==> src/rtl/fifo_pkt_writer.sv <==
// Write-side packet framer: buffers one packet, then emits length header + payload.
// Optional XOR trailer word when FIFO_PKT_WRITER_CHECKSUM_EN is defined.
module fifo_pkt_writer #(
  parameter int WIDTH   = 8,
  parameter int MAX_LEN = 16
) (
  input  logic             w_clk,
  input  logic             w_rst,
  input  logic             s_valid,
  output logic             s_ready,
  input  logic [WIDTH-1:0] s_data,
  input  logic             s_last,
  input  logic             fifo_full,
  output logic             fifo_w_en,
  output logic [WIDTH-1:0] fifo_data,
  output logic             busy,
  output logic             err_overlen,
  output logic [15:0]      pkt_count
);

  localparam int LW = $clog2(MAX_LEN + 1);
  localparam int IW = (MAX_LEN > 1) ? $clog2(MAX_LEN) : 1;

`ifdef FIFO_PKT_WRITER_CHECKSUM_EN
  typedef enum logic [2:0] {
    COLLECT, DROP, HDR, PAYLOAD, CSUM
  } state_t;
`else
  typedef enum logic [1:0] {
    COLLECT, DROP, HDR, PAYLOAD
  } state_t;
`endif

  state_t           state;
  logic [WIDTH-1:0] mem [MAX_LEN];
  logic [LW-1:0]    len;
  logic [IW-1:0]    idx;
  logic             accept;
  logic             last_pl;
`ifdef FIFO_PKT_WRITER_CHECKSUM_EN
  logic [WIDTH-1:0] csum;
`endif

  assign s_ready = (state == COLLECT || state == DROP) && !w_rst;
  assign accept  = s_valid && s_ready;
  assign last_pl = (LW'(idx) == len - LW'(1));

`ifdef FIFO_PKT_WRITER_CHECKSUM_EN
  assign busy = (state == HDR) || (state == PAYLOAD) || (state == CSUM);
`else
  assign busy = (state == HDR) || (state == PAYLOAD);
`endif

  assign fifo_w_en = busy && !fifo_full;

  // Output word mux; stable while the FIFO is full because state/idx hold.
  always_comb begin
    fifo_data = '0;
    unique case (1'b1)
      (state == HDR):     fifo_data = WIDTH'(len);
      (state == PAYLOAD): fifo_data = mem[idx];
`ifdef FIFO_PKT_WRITER_CHECKSUM_EN
      (state == CSUM):    fifo_data = csum;
`endif
      default:            fifo_data = '0;
    endcase
  end

  // Packet buffer: only written while collecting, so len is always in range.
  always_ff @(posedge w_clk) begin
    if (state == COLLECT && accept)
      mem[len[IW-1:0]] <= s_data;
  end

  // Framing FSM: collect, optionally drop overflow, then header and payload.
  always_ff @(posedge w_clk or posedge w_rst) begin
    if (w_rst) begin
      state       <= COLLECT;
      len         <= '0;
      idx         <= '0;
      err_overlen <= 1'b0;
      pkt_count   <= '0;
`ifdef FIFO_PKT_WRITER_CHECKSUM_EN
      csum        <= '0;
`endif
    end else begin
      case (state)
        COLLECT: begin
          if (accept) begin
            len <= len + LW'(1);
            if (s_last) begin
              state <= HDR;
            end else if (len == LW'(MAX_LEN - 1)) begin
              err_overlen <= 1'b1;
              state       <= DROP;
            end
          end
        end
        DROP: begin
          if (accept && s_last)
            state <= HDR;
        end
        HDR: begin
          if (fifo_w_en) begin
            idx   <= '0;
            state <= PAYLOAD;
`ifdef FIFO_PKT_WRITER_CHECKSUM_EN
            csum  <= '0;
`endif
          end
        end
        PAYLOAD: begin
          if (fifo_w_en) begin
            idx <= idx + IW'(1);
`ifdef FIFO_PKT_WRITER_CHECKSUM_EN
            csum <= csum ^ mem[idx];
`endif
            if (last_pl) begin
              len <= '0;
`ifdef FIFO_PKT_WRITER_CHECKSUM_EN
              state <= CSUM;
`else
              state     <= COLLECT;
              pkt_count <= pkt_count + 16'd1;
`endif
            end
          end
        end
`ifdef FIFO_PKT_WRITER_CHECKSUM_EN
        CSUM: begin
          if (fifo_w_en) begin
            state     <= COLLECT;
            pkt_count <= pkt_count + 16'd1;
          end
        end
`endif
        default: state <= COLLECT;
      endcase
    end
  end

endmodule

==> config.mk <==
export PLATFORM = ihp-sg13g2
export DESIGN_NAME = fifo_pkt_writer
export DESIGN_NICKNAME = d
export VERILOG_FILES = /design/src/rtl/fifo_pkt_writer.sv
export SDC_FILE = /design/constraint.sdc
export NUM_CORES = 1
export LEC_CHECK = 0
export BUFFER_PORTS_ARGS = -buffer_cell sg13g2_buf_4
export CELL_PAD_IN_SITES_DETAIL_PLACEMENT = 1
export CELL_PAD_IN_SITES_GLOBAL_PLACEMENT = 2
export CORE_MARGIN = 20
export CORE_UTILIZATION = 46
export DETAILED_ROUTE_END_ITERATION = 7
export HOLD_SLACK_MARGIN = 0.08
export PLACE_DENSITY = 0.87
export RECOVER_POWER = 50
export SKIP_CTS_REPAIR_TIMING = 1
export SLEW_MARGIN = 20
export SYNTH_ARGS = -nofsm -noshare
export SYNTH_HDL_FRONTEND = slang
export SYNTH_SLANG_ARGS = --single-unit
==> constraint.sdc <==
create_clock -name w_clk -period 1.8 [get_ports w_clk]
set_clock_uncertainty 0.2 [all_clocks]
set_input_delay 0.18 -clock w_clk [delete_from_list [all_inputs] [get_ports w_clk]]
set_output_delay 0.18 -clock w_clk [all_outputs]
set_load 0.03 [all_outputs]
==> results.sh, run 1 <==
export IMPL_outcome="finished with violations"
export IMPL_violations="max-fanout violations, negative setup slack"
export IMPL_first_global_vias=5380
export IMPL_final_hold_viol_count=0
export IMPL_clk_path_buf_depth=3
export IMPL_synth_cell_types=30
export IMPL_postRouteWirelength_mm=26.1
export IMPL_required_ps=1420
export IMPL_synth_top_area_share_pct=56.3
export IMPL_io_buffers=40
export IMPL_cts_sinks=156
export IMPL_nFillCells=1648
export IMPL_seqCellArea_um2=7650
export IMPL_peakVddDrop_mv=16.0
export IMPL_endpoint_kind="output port"
export IMPL_wl_metal3_mm=11.4
export IMPL_synth_ff_type="dfrbpq_1"
export IMPL_final_setup_worst_slack_ps=-118
export IMPL_cts_root_buf="buf_8"
export IMPL_crit_path_start_kind="flip-flop"
export IMPL_wl_metal2_mm=14.4
export IMPL_syn_area_um2=13600
export IMPL_path_clk_slew_ps=20
export IMPL_rsz0062_at_grt="true"
export IMPL_route_detailed_drc=0
export IMPL_min_period_ps=1920
export IMPL_io_pins=41
export IMPL_synth_ff_latch_count=156
export IMPL_avgRoutedWirePerCell_um=32.4
export IMPL_cellPowerDensity_nw_per_um2=698
export IMPL_critical_path_class="reg -> out"
export IMPL_die_x_um=212
export IMPL_wl_metal4_um=311
export IMPL_hpwl_mm=18.8
export IMPL_cts_buffers=49
export IMPL_tap_cells=0
export IMPL_timing_hold_ws_ps=74.5
export IMPL_clk_latency_ps=370
export IMPL_synthCells=552
export IMPL_synth_common_cells="dfrbpq_1, mux2_1, buf_1, mux4_1"
export IMPL_tightestPinTransition_ps=317
export IMPL_num_nets_final=816
export IMPL_maxSlewViolCount=0
export IMPL_fmax_mhz=521
export IMPL_hp_class="reg -> reg"
export IMPL_drive_gt1_share_pct=11.7
export IMPL_ant_nets=0
export IMPL_setup_violations=8
export IMPL_synth_area_leaders="dfrbpq_1, mux2_1, mux4_1"
export IMPL_area_growth_pct=23.8
export IMPL_drv_fanout=1
export IMPL_globalplace_congestion=0.516
export IMPL_yosys_warnings=1
export IMPL_yosys_cell_count_top_type="dfrbpq_1"
export IMPL_core_area_um2=28500
export IMPL_p_leak_nw=778
export IMPL_post_place_ws_ps=62.2
export IMPL_cp_max_fo=6
export IMPL_rows=44
export IMPL_first_iter_violations=189
export IMPL_vias_per_cell=6.02
export IMPL_multiInputGateArea_um2=5320
export IMPL_postLayoutCoreUtil_pct=59.0
export IMPL_antenna_found_initial=0
export IMPL_post_synth_cell_area_avg_um2=24.6
export IMPL_grt_max_degree=17
export IMPL_overflow=0
export IMPL_cts_tree="built"
export IMPL_maxCapViolCount=0
export IMPL_dr_pass1_iters=4
export IMPL_vias=4845
export IMPL_synth_seq_area_share_pct=56.3
export IMPL_h_tree_depth=5
export IMPL_max_slew_margin_pct=87.3
export IMPL_yosysTopAreaCell="dfrbpq_1"
export IMPL_fp_dieH_um=212
export IMPL_n_antenna_cell=0
export IMPL_post_route_period_util_pct=107
export IMPL_initial_utilization_pct=47.7
export IMPL_worst_ep_arrival_time_ps=1540
export IMPL_grt_pass1_wl_mm=39.9
export IMPL_fp_dieArea_um2=44900
export IMPL_gr_usage_all_layers_pct=7.84
## state kept, by name, indices dropped and copies added, names as in the netlist
name	count
idx	4
len	5
mem	128
err_overlen	1
pkt_count	16
state	2
## logic make-up after synthesis
logic type             after synthesis  synth area share, %
AND/OR/NAND/NOR                    110                 7.44
multiplexers                       164                 27.1
flip-flops                         156                 56.3
buffers and inverters               71                 4.61
XOR/XNOR                            23                 2.46
AO/OA/AOI/OAI                       27                 2.12
other                                1               0.0534
## area by class of cell
type                            instances  share of cell area [%]
Tie cell                              128                    5.53
Multi-Input combinational cell        324                    31.6
Inverter                               10                   0.324
Clock buffer                           49                    8.95
Clock inverter                          4                   0.130
Sequential cell                       156                    45.5
Timing Repair Buffer                  134                    7.94
## cells in the final DEF (no fill, tap or decap), types with 2 or more instances in the layout
| cell type | n |
|---|---|
| dfrbpq_1 | 154 |
| mux2_1 | 129 |
| tiehi | 128 |
| buf_1 | 81 |
| buf_8 | 37 |
| mux4_1 | 35 |
| buf_4 | 21 |
| nand2_1 | 20 |
| xnor2_1 | 18 |
| nand3_1 | 17 |
| buf_16 | 16 |
| nand4_1 | 15 |
| buf_2 | 15 |
| inv_1 | 14 |
| nor2_1 | 14 |
| dlygate4sd3_1 | 13 |
| and2_1 | 11 |
| a22oi_1 | 9 |
| o21ai_1 | 7 |
| a21o_1 | 6 |
| nor3_1 | 6 |
| nor2b_1 | 6 |
| xor2_1 | 5 |
| and3_1 | 5 |
| a21oi_1 | 4 |
| and4_1 | 4 |
| nand2b_1 | 4 |
| or2_1 | 2 |
| nand3b_1 | 2 |
| nor2b_2 | 2 |
| dfrbpq_2 | 2 |
## per-stage QoR
stage | cell area (um2) | power [mW] | setup TNS, ps | instances
final | 16800 | 11.7 | -681 | 805
after global routing | 16800 | 12.1 | -1860 | 805
after CTS | 16600 | 11.7 | -2380 | 785
after detailed placement | 15100 | 7.87 | 0 | 732
after global placement | 15100 | 7.80 | 0 | 732
after floorplan | 14500 | 7.31 | 0 | 679
## path summary, 6_finish.rpt
check	end	from	cells after the start	slack (ps)
min in group asynchronous	pkt_count[0]$_DFFE_PP0P_	w_rst	3	310
max in group asynchronous	pkt_count[15]$_DFFE_PP0P_	w_rst	5	520
worst min-delay path	pkt_count[15]$_DFFE_PP0P_	pkt_count[15]$_DFFE_PP0P_	1	70
worst max register to register	pkt_count[8]$_DFFE_PP0P_	idx[2]$_DFFE_PP0P_	10	80
worst min register to register	pkt_count[15]$_DFFE_PP0P_	pkt_count[15]$_DFFE_PP0P_	1	70
worst max-delay path	fifo_data[0]	idx[1]$_DFFE_PP0P_	7	-120
## power breakdown
| part | internal (mW) | switching (mW) |
|---|---|---|
| Clock | 2.64 | 1.17 |
| Sequential | 5.36 | 0.260 |
| Combinational | 1.29 | 1.01 |
| Total | 9.28 | 2.45 |
## critical path, stage by stage, from the launching register on
cell	delay [ps]
dfrbpq_1	280
buf_1	190
nor2b_2	210
nand2_1	130
nand3_1	100
a22oi_1	90
inv_1	50
buf_4	110
## metal layers
| layer | up-vias | GRT usage, % | part of all wire (%) |
|---|---|---|---|
| Metal2 | 2278 | 19.7 | 55 |
| Metal5 | - | 0 | 0 |
| Metal3 | 48 | 12.5 | 44 |
| Metal1 | 2519 | - | - |
| Metal4 | 0 | 0 | 1.2 |
Note: power is estimated with default switching activity, not from simulation.
==> run 2, diff against run 1 <==
Settings changed: CELL_PAD_IN_SITES_GLOBAL_PLACEMENT 2 to 1, CORE_UTILIZATION 46 to 52, HOLD_SLACK_MARGIN 0.08 to 0.05.
==> run 2 against run 1 <==
Net effect: the flow still finishes with violations (max-fanout violations, negative setup slack); combinational power is 3% higher; flip-flop and latch count is the same; maximum frequency shrank 0.79%; final cell count grew 0.12%; via count rose by 5.4%; register-to-register slack lost 40 ps; critical path depth grew 1.
==> results.sh, run 2 (synthesis results as in run 1) <==
export IMPL_hp_class="in -> reg"
export IMPL_tap_cells=0
export IMPL_cts_buffers=49
export IMPL_core_area_um2=25600
export IMPL_r2r_slack_ps=40
export IMPL_max_slew_margin_pct=86.0
export IMPL_hold_path_end="len[0]$_DFFE_PP0P_"
export IMPL_final_setup_worst_slack_ps=-134
export IMPL_maxSlewViolCount=0
export IMPL_endpoint_kind="output port"
export IMPL_max_stage_delay_ps=250
export IMPL_cts_sinks=156
export IMPL_rsz0062_at_grt="true"
export IMPL_first_global_vias=5461
export IMPL_die_x_um=202
export IMPL_drive_gt1_share_pct=11.8
export IMPL_avgRoutedWirePerCell_um=35.0
export IMPL_fmax_mhz=517
export IMPL_path_clk_slew_ps=30
export IMPL_drv_fanout=1
export IMPL_crit_path_start_kind="flip-flop"
export IMPL_post_route_period_util_pct=107
export IMPL_crit_top_cell="a22oi_1"
export IMPL_p_leak_nw=590
export IMPL_globalplace_congestion=0.520
export IMPL_ant_nets=0
export IMPL_path_cells="buf_16, buf_1, mux4_1, a22oi_1, nand3_1, a22oi_1, inv_1, buf_4"
export IMPL_timing_rr_end="pkt_count[13]$_DFFE_PP0P_"
export IMPL_postLayoutCoreUtil_pct=65.8
export IMPL_first_iter_violations=301
export IMPL_largest_reg_flops=128
export IMPL_critPathLaunch="idx[2]$_DFFE_PP0P_"
export IMPL_fp_dieH_um=202
export IMPL_violations="max-fanout violations, negative setup slack"
export IMPL_outcome="finished with violations"
export IMPL_cp_top_family="buffers and inverters"
export IMPL_area_growth_pct=24.0
export IMPL_n_antenna_cell=0
export IMPL_grt_pass1_wl_mm=42.3
export IMPL_critical_path_class="reg -> out"
export IMPL_antenna_found_initial=0
export IMPL_peakVddDrop_mv=7.55
export IMPL_vias_per_cell=6.34
export IMPL_vias=5108
export IMPL_clk_latency_ps=370
export IMPL_clk_path_buf_depth=3
export IMPL_layout_commonest_cell="dfrbpq_1"
export IMPL_gr_usage_all_layers_pct=9.16
export IMPL_r2r_start="idx[2]$_DFFE_PP0P_"
export IMPL_setup_violations=82
export IMPL_postRouteWirelength_mm=28.2
export IMPL_num_nets_final=817
export IMPL_placed_cell_area_um2=15100
export IMPL_cp_max_fo=8
export IMPL_mostFrequentLayoutCells="dfrbpq_1, mux2_1, tiehi, buf_1, buf_8"
export IMPL_io_pins=41
export IMPL_dr_pass1_iters=4
export IMPL_final_area_um2=16800
export IMPL_required_ps=1420
export IMPL_hold_path_cell_count=5
export IMPL_maxCapViolCount=0
export IMPL_grt_max_degree=17
export IMPL_io_buffers=40
export IMPL_cts_root_buf="buf_8"
export IMPL_hpwl_mm=19.3
export IMPL_post_place_ws_ps=14.4
export IMPL_rr_worst_depth=8
export IMPL_rows=42
export IMPL_path_buf_inv=4
export IMPL_min_delay_start="s_valid"
export IMPL_cts_tree="built"
export IMPL_fp_dieArea_um2=40700
export IMPL_initial_utilization_pct=53.0
export IMPL_final_hold_viol_count=0
export IMPL_worst_ep_arrival_time_ps=1550
export IMPL_tightestPinTransition_ps=351
export IMPL_route_detailed_drc=0
export IMPL_overflow=0
export IMPL_h_tree_depth=5
export IMPL_cellPowerDensity_nw_per_um2=701
export IMPL_critical_path_slowest_cell="dfrbpq_2"
export IMPL_min_period_ps=1930
run 2: changes by cell type in the layout (fill, tap and decap cells not counted), sizes merged:
cell and delta:
dlygate4sd3 -1, dlygate4sd2 +1, buf +1
run 2: final cells by class:
class                      instances  area [um2]
clock inverter                     4        21.8
timing repair buffer             135        1380
inverter                          10        56.2
fill                            1405        8760
sequential                       156        7640
clock buffer                      49        1500
tie                              128         929
multi-input combinational        324        5310
run 2: worst reg2reg max path, stage by stage, from the launching register on:
cell and delay (ps):
dfrbpq_2 250, buf_1 100, xnor2_1 190, buf_1 130, o21ai_1 60, a221oi_1 230
buf_2 190, nand4_1 150, xnor2_1 130
run 2: how the worst max path moves through the flow:
stage,end,slack (ps),cells past startpoint
CTS,fifo_data[5],-340,6
finish,fifo_data[3],-130,8
global route,fifo_data[4],-280,7
global placement,fifo_data[5],120,6
detailed placement,mem[1][4]$_DFFE_PP_,10,7
floorplan,fifo_data[6],220,5
run 2: power by group:
part	total [mW]	switching, mW	internal, mW
Sequential	5.60	0.247	5.35
Combinational	2.36	1.05	1.31
Clock	3.85	1.21	2.64
Total	11.8	2.51	9.30
run 2: metrics by stage:
stage               setup TNS (ps)  total power, mW  cells  hold WS (ps)
CTS                          -2220             11.7    786          -209
floorplan                        0             7.31    679          98.6
detailed placement               0             7.87    733          77.0
finish                       -4780             11.8    806          52.6
global placement                 0             7.78    733          75.1
global route                -15280             12.2    806          51.6
run 2: per-layer routing:
metal	track usage [%]	wire (um)	vias up	part of all wire, %
Metal1	-	-	2507	-
Metal5	0	0	-	0
Metal2	24.4	16300	2491	58
Metal4	0.0432	797	0	2.8
Metal3	13.5	11100	110	39
==> run 3, diff against run 2 <==
Settings changed: CORE_MARGIN 20 to default.
==> run 3 against run 2 <==
Net effect: the flow still finishes with violations (max-fanout violations, negative setup slack); register-to-register slack got worse by 60 ps; design area rose by 1.8%; final cell count rose by 0.87%; non-clock buffer count rose by 7; flip-flop and latch count did not move; utilization rose by 1.2 points; first-iteration DRC count rose by 21%; die area fell by 4.9%.
==> results.sh, run 3 (synthesis results as in run 1) <==
export IMPL_worst_ep_arrival_time_ps=1630
export IMPL_clk_path_buf_depth=3
export IMPL_swShare_pct=22.0
export IMPL_dp_cells=736
export IMPL_cts_sinks=156
export IMPL_hpwl_mm=18.8
export IMPL_timing_hold_ws_ps=83.5
export IMPL_ant_nets=0
export IMPL_fmax_mhz=497
export IMPL_postLayoutCoreUtil_pct=67.0
export IMPL_final_setup_worst_slack_ps=-210
export IMPL_peakVddDrop_mv=9.87
export IMPL_cts_root_buf="buf_8"
export IMPL_nFillCells=1385
export IMPL_cp_top_family="buffers and inverters"
export IMPL_stdcell_count=813
export IMPL_io_pins=41
export IMPL_fp_dieH_um=197
export IMPL_n_antenna_cell=0
export IMPL_avgRoutedWirePerCell_um=37.6
export IMPL_grt_max_degree=17
export IMPL_overflow=0
export IMPL_grt_util_metal4_pct=0.149
export IMPL_first_global_vias=5505
export IMPL_violations="max-fanout violations, negative setup slack"
export IMPL_power_frac_clock_pct=31.8
export IMPL_max_stage_delay_ps=250
export IMPL_route_detailed_drc=0
export IMPL_io_buffers=40
export IMPL_p_leak_nw=580
export IMPL_cts_tree="built"
export IMPL_total_power_mw=12.2
export IMPL_core_area_um2=25600
export IMPL_endpoint_kind="output port"
export IMPL_postRouteWirelength_mm=30.6
export IMPL_path_cells="buf_16, mux4_1, a22oi_1, buf_2, nand3_1, a22oi_1, inv_1, buf_4"
export IMPL_h_tree_depth=5
export IMPL_cellPowerDensity_nw_per_um2=711
export IMPL_tap_cells=0
export IMPL_rsz0062_at_grt="true"
export IMPL_mostFrequentLayoutCells="dfrbpq_1, mux2_1, tiehi, buf_1, buf_8"
export IMPL_grtUsagemetal3_pct=13.8
export IMPL_crit_top_cell="a22oi_1"
export IMPL_busiest_layer="Metal2"
export IMPL_vias_per_cell=6.62
export IMPL_clk_latency_ps=380
export IMPL_setup_violations=17
export IMPL_r2r_slack_ps=-20
export IMPL_post_place_ws_ps=53.0
export IMPL_largest_reg_flops=128
export IMPL_multiInputGateArea_um2=5310
export IMPL_power_switching_mw=2.68
export IMPL_pwr_share_comb_pct=22.0
export IMPL_placed_cell_area_um2=15100
export IMPL_p_int_mw=9.50
export IMPL_num_nets_final=824
export IMPL_globalplace_congestion=0.466
export IMPL_maxCapViolCount=0
export IMPL_grtUsagemetal2_pct=26.3
export IMPL_antenna_found_initial=0
export IMPL_grt_pass1_wl_mm=42.0
export IMPL_drv_fanout=1
export IMPL_critical_path_slowest_cell="dfrbpq_2"
export IMPL_fin_tns_setup_ps=-1520
export IMPL_crit_path_start_kind="flip-flop"
export IMPL_fp_dieArea_um2=38700
export IMPL_drive_gt1_share_pct=12.7
export IMPL_final_hold_viol_count=0
export IMPL_required_ps=1420
export IMPL_gr_usage_all_layers_pct=9.70
export IMPL_layout_commonest_cell="dfrbpq_1"
export IMPL_post_route_period_util_pct=112
export IMPL_rows=42
export IMPL_hp_class="reg -> reg"
export IMPL_cp_max_fo=8
export IMPL_power_frac_seq_pct=46.2
export IMPL_seqCellArea_um2=7650
export IMPL_die_x_um=197
export IMPL_min_period_ps=2010
export IMPL_cts_buffers=49
export IMPL_tightestPinTransition_ps=316
export IMPL_path_buf_inv=4
export IMPL_dr_pass1_iters=4
export IMPL_path_clk_slew_ps=30
export IMPL_outcome="finished with violations"
export IMPL_vias=5385
export IMPL_final_area_um2=17100
export IMPL_max_slew_margin_pct=87.4
export IMPL_first_iter_violations=363
export IMPL_maxSlewViolCount=0
export IMPL_initial_utilization_pct=53.0
export IMPL_critical_path_class="reg -> out"
export IMPL_area_growth_pct=26.2
## run 3: area by class of cell
cell class                      count  area share, %
Sequential cell                   156           44.6
Timing Repair Buffer              142           9.79
Tie cell                          128           5.42
Multi-Input combinational cell    324           31.0
Clock inverter                      4          0.127
Inverter                           10          0.317
Clock buffer                       49           8.77
## run 3: final timing paths
| kind | start | end | cells after the start |
|---|---|---|---|
| max | idx[2]$_DFFE_PP0P_ | fifo_data[2] | 8 |
| min | pkt_count[15]$_DFFE_PP0P_ | pkt_count[15]$_DFFE_PP0P_ | 1 |
| max reg2reg | idx[2]$_DFFE_PP0P_ | pkt_count[14]$_DFFE_PP0P_ | 9 |
| min in group asynchronous | w_rst | pkt_count[1]$_DFFE_PP0P_ | 3 |
| max in group asynchronous | w_rst | idx[0]$_DFFE_PP0P_ | 4 |
| min reg2reg | pkt_count[15]$_DFFE_PP0P_ | pkt_count[15]$_DFFE_PP0P_ | 1 |
## run 3: power by group through the flow
| stage | registers [mW] | clock network [mW] | logic, mW |
|---|---|---|---|
| after global placement | 5.61 | 0 | 2.18 |
| after floorplan | 5.54 | 0 | 1.77 |
| after global routing | 5.67 | 4.04 | 2.81 |
| after CTS | 5.61 | 3.86 | 2.29 |
| after detailed placement | 5.64 | 0 | 2.25 |
| final | 5.63 | 3.87 | 2.69 |
## run 3: routing by layer
layer / share of wire (%) / wire length, um / vias to the layer above
Metal1: - / - / 2533
Metal2: 58 / 17700 / 2708
Metal3: 39 / 11900 / 144
Metal4: 3.2 / 976 / 0
Metal5: 0 / 0 / -
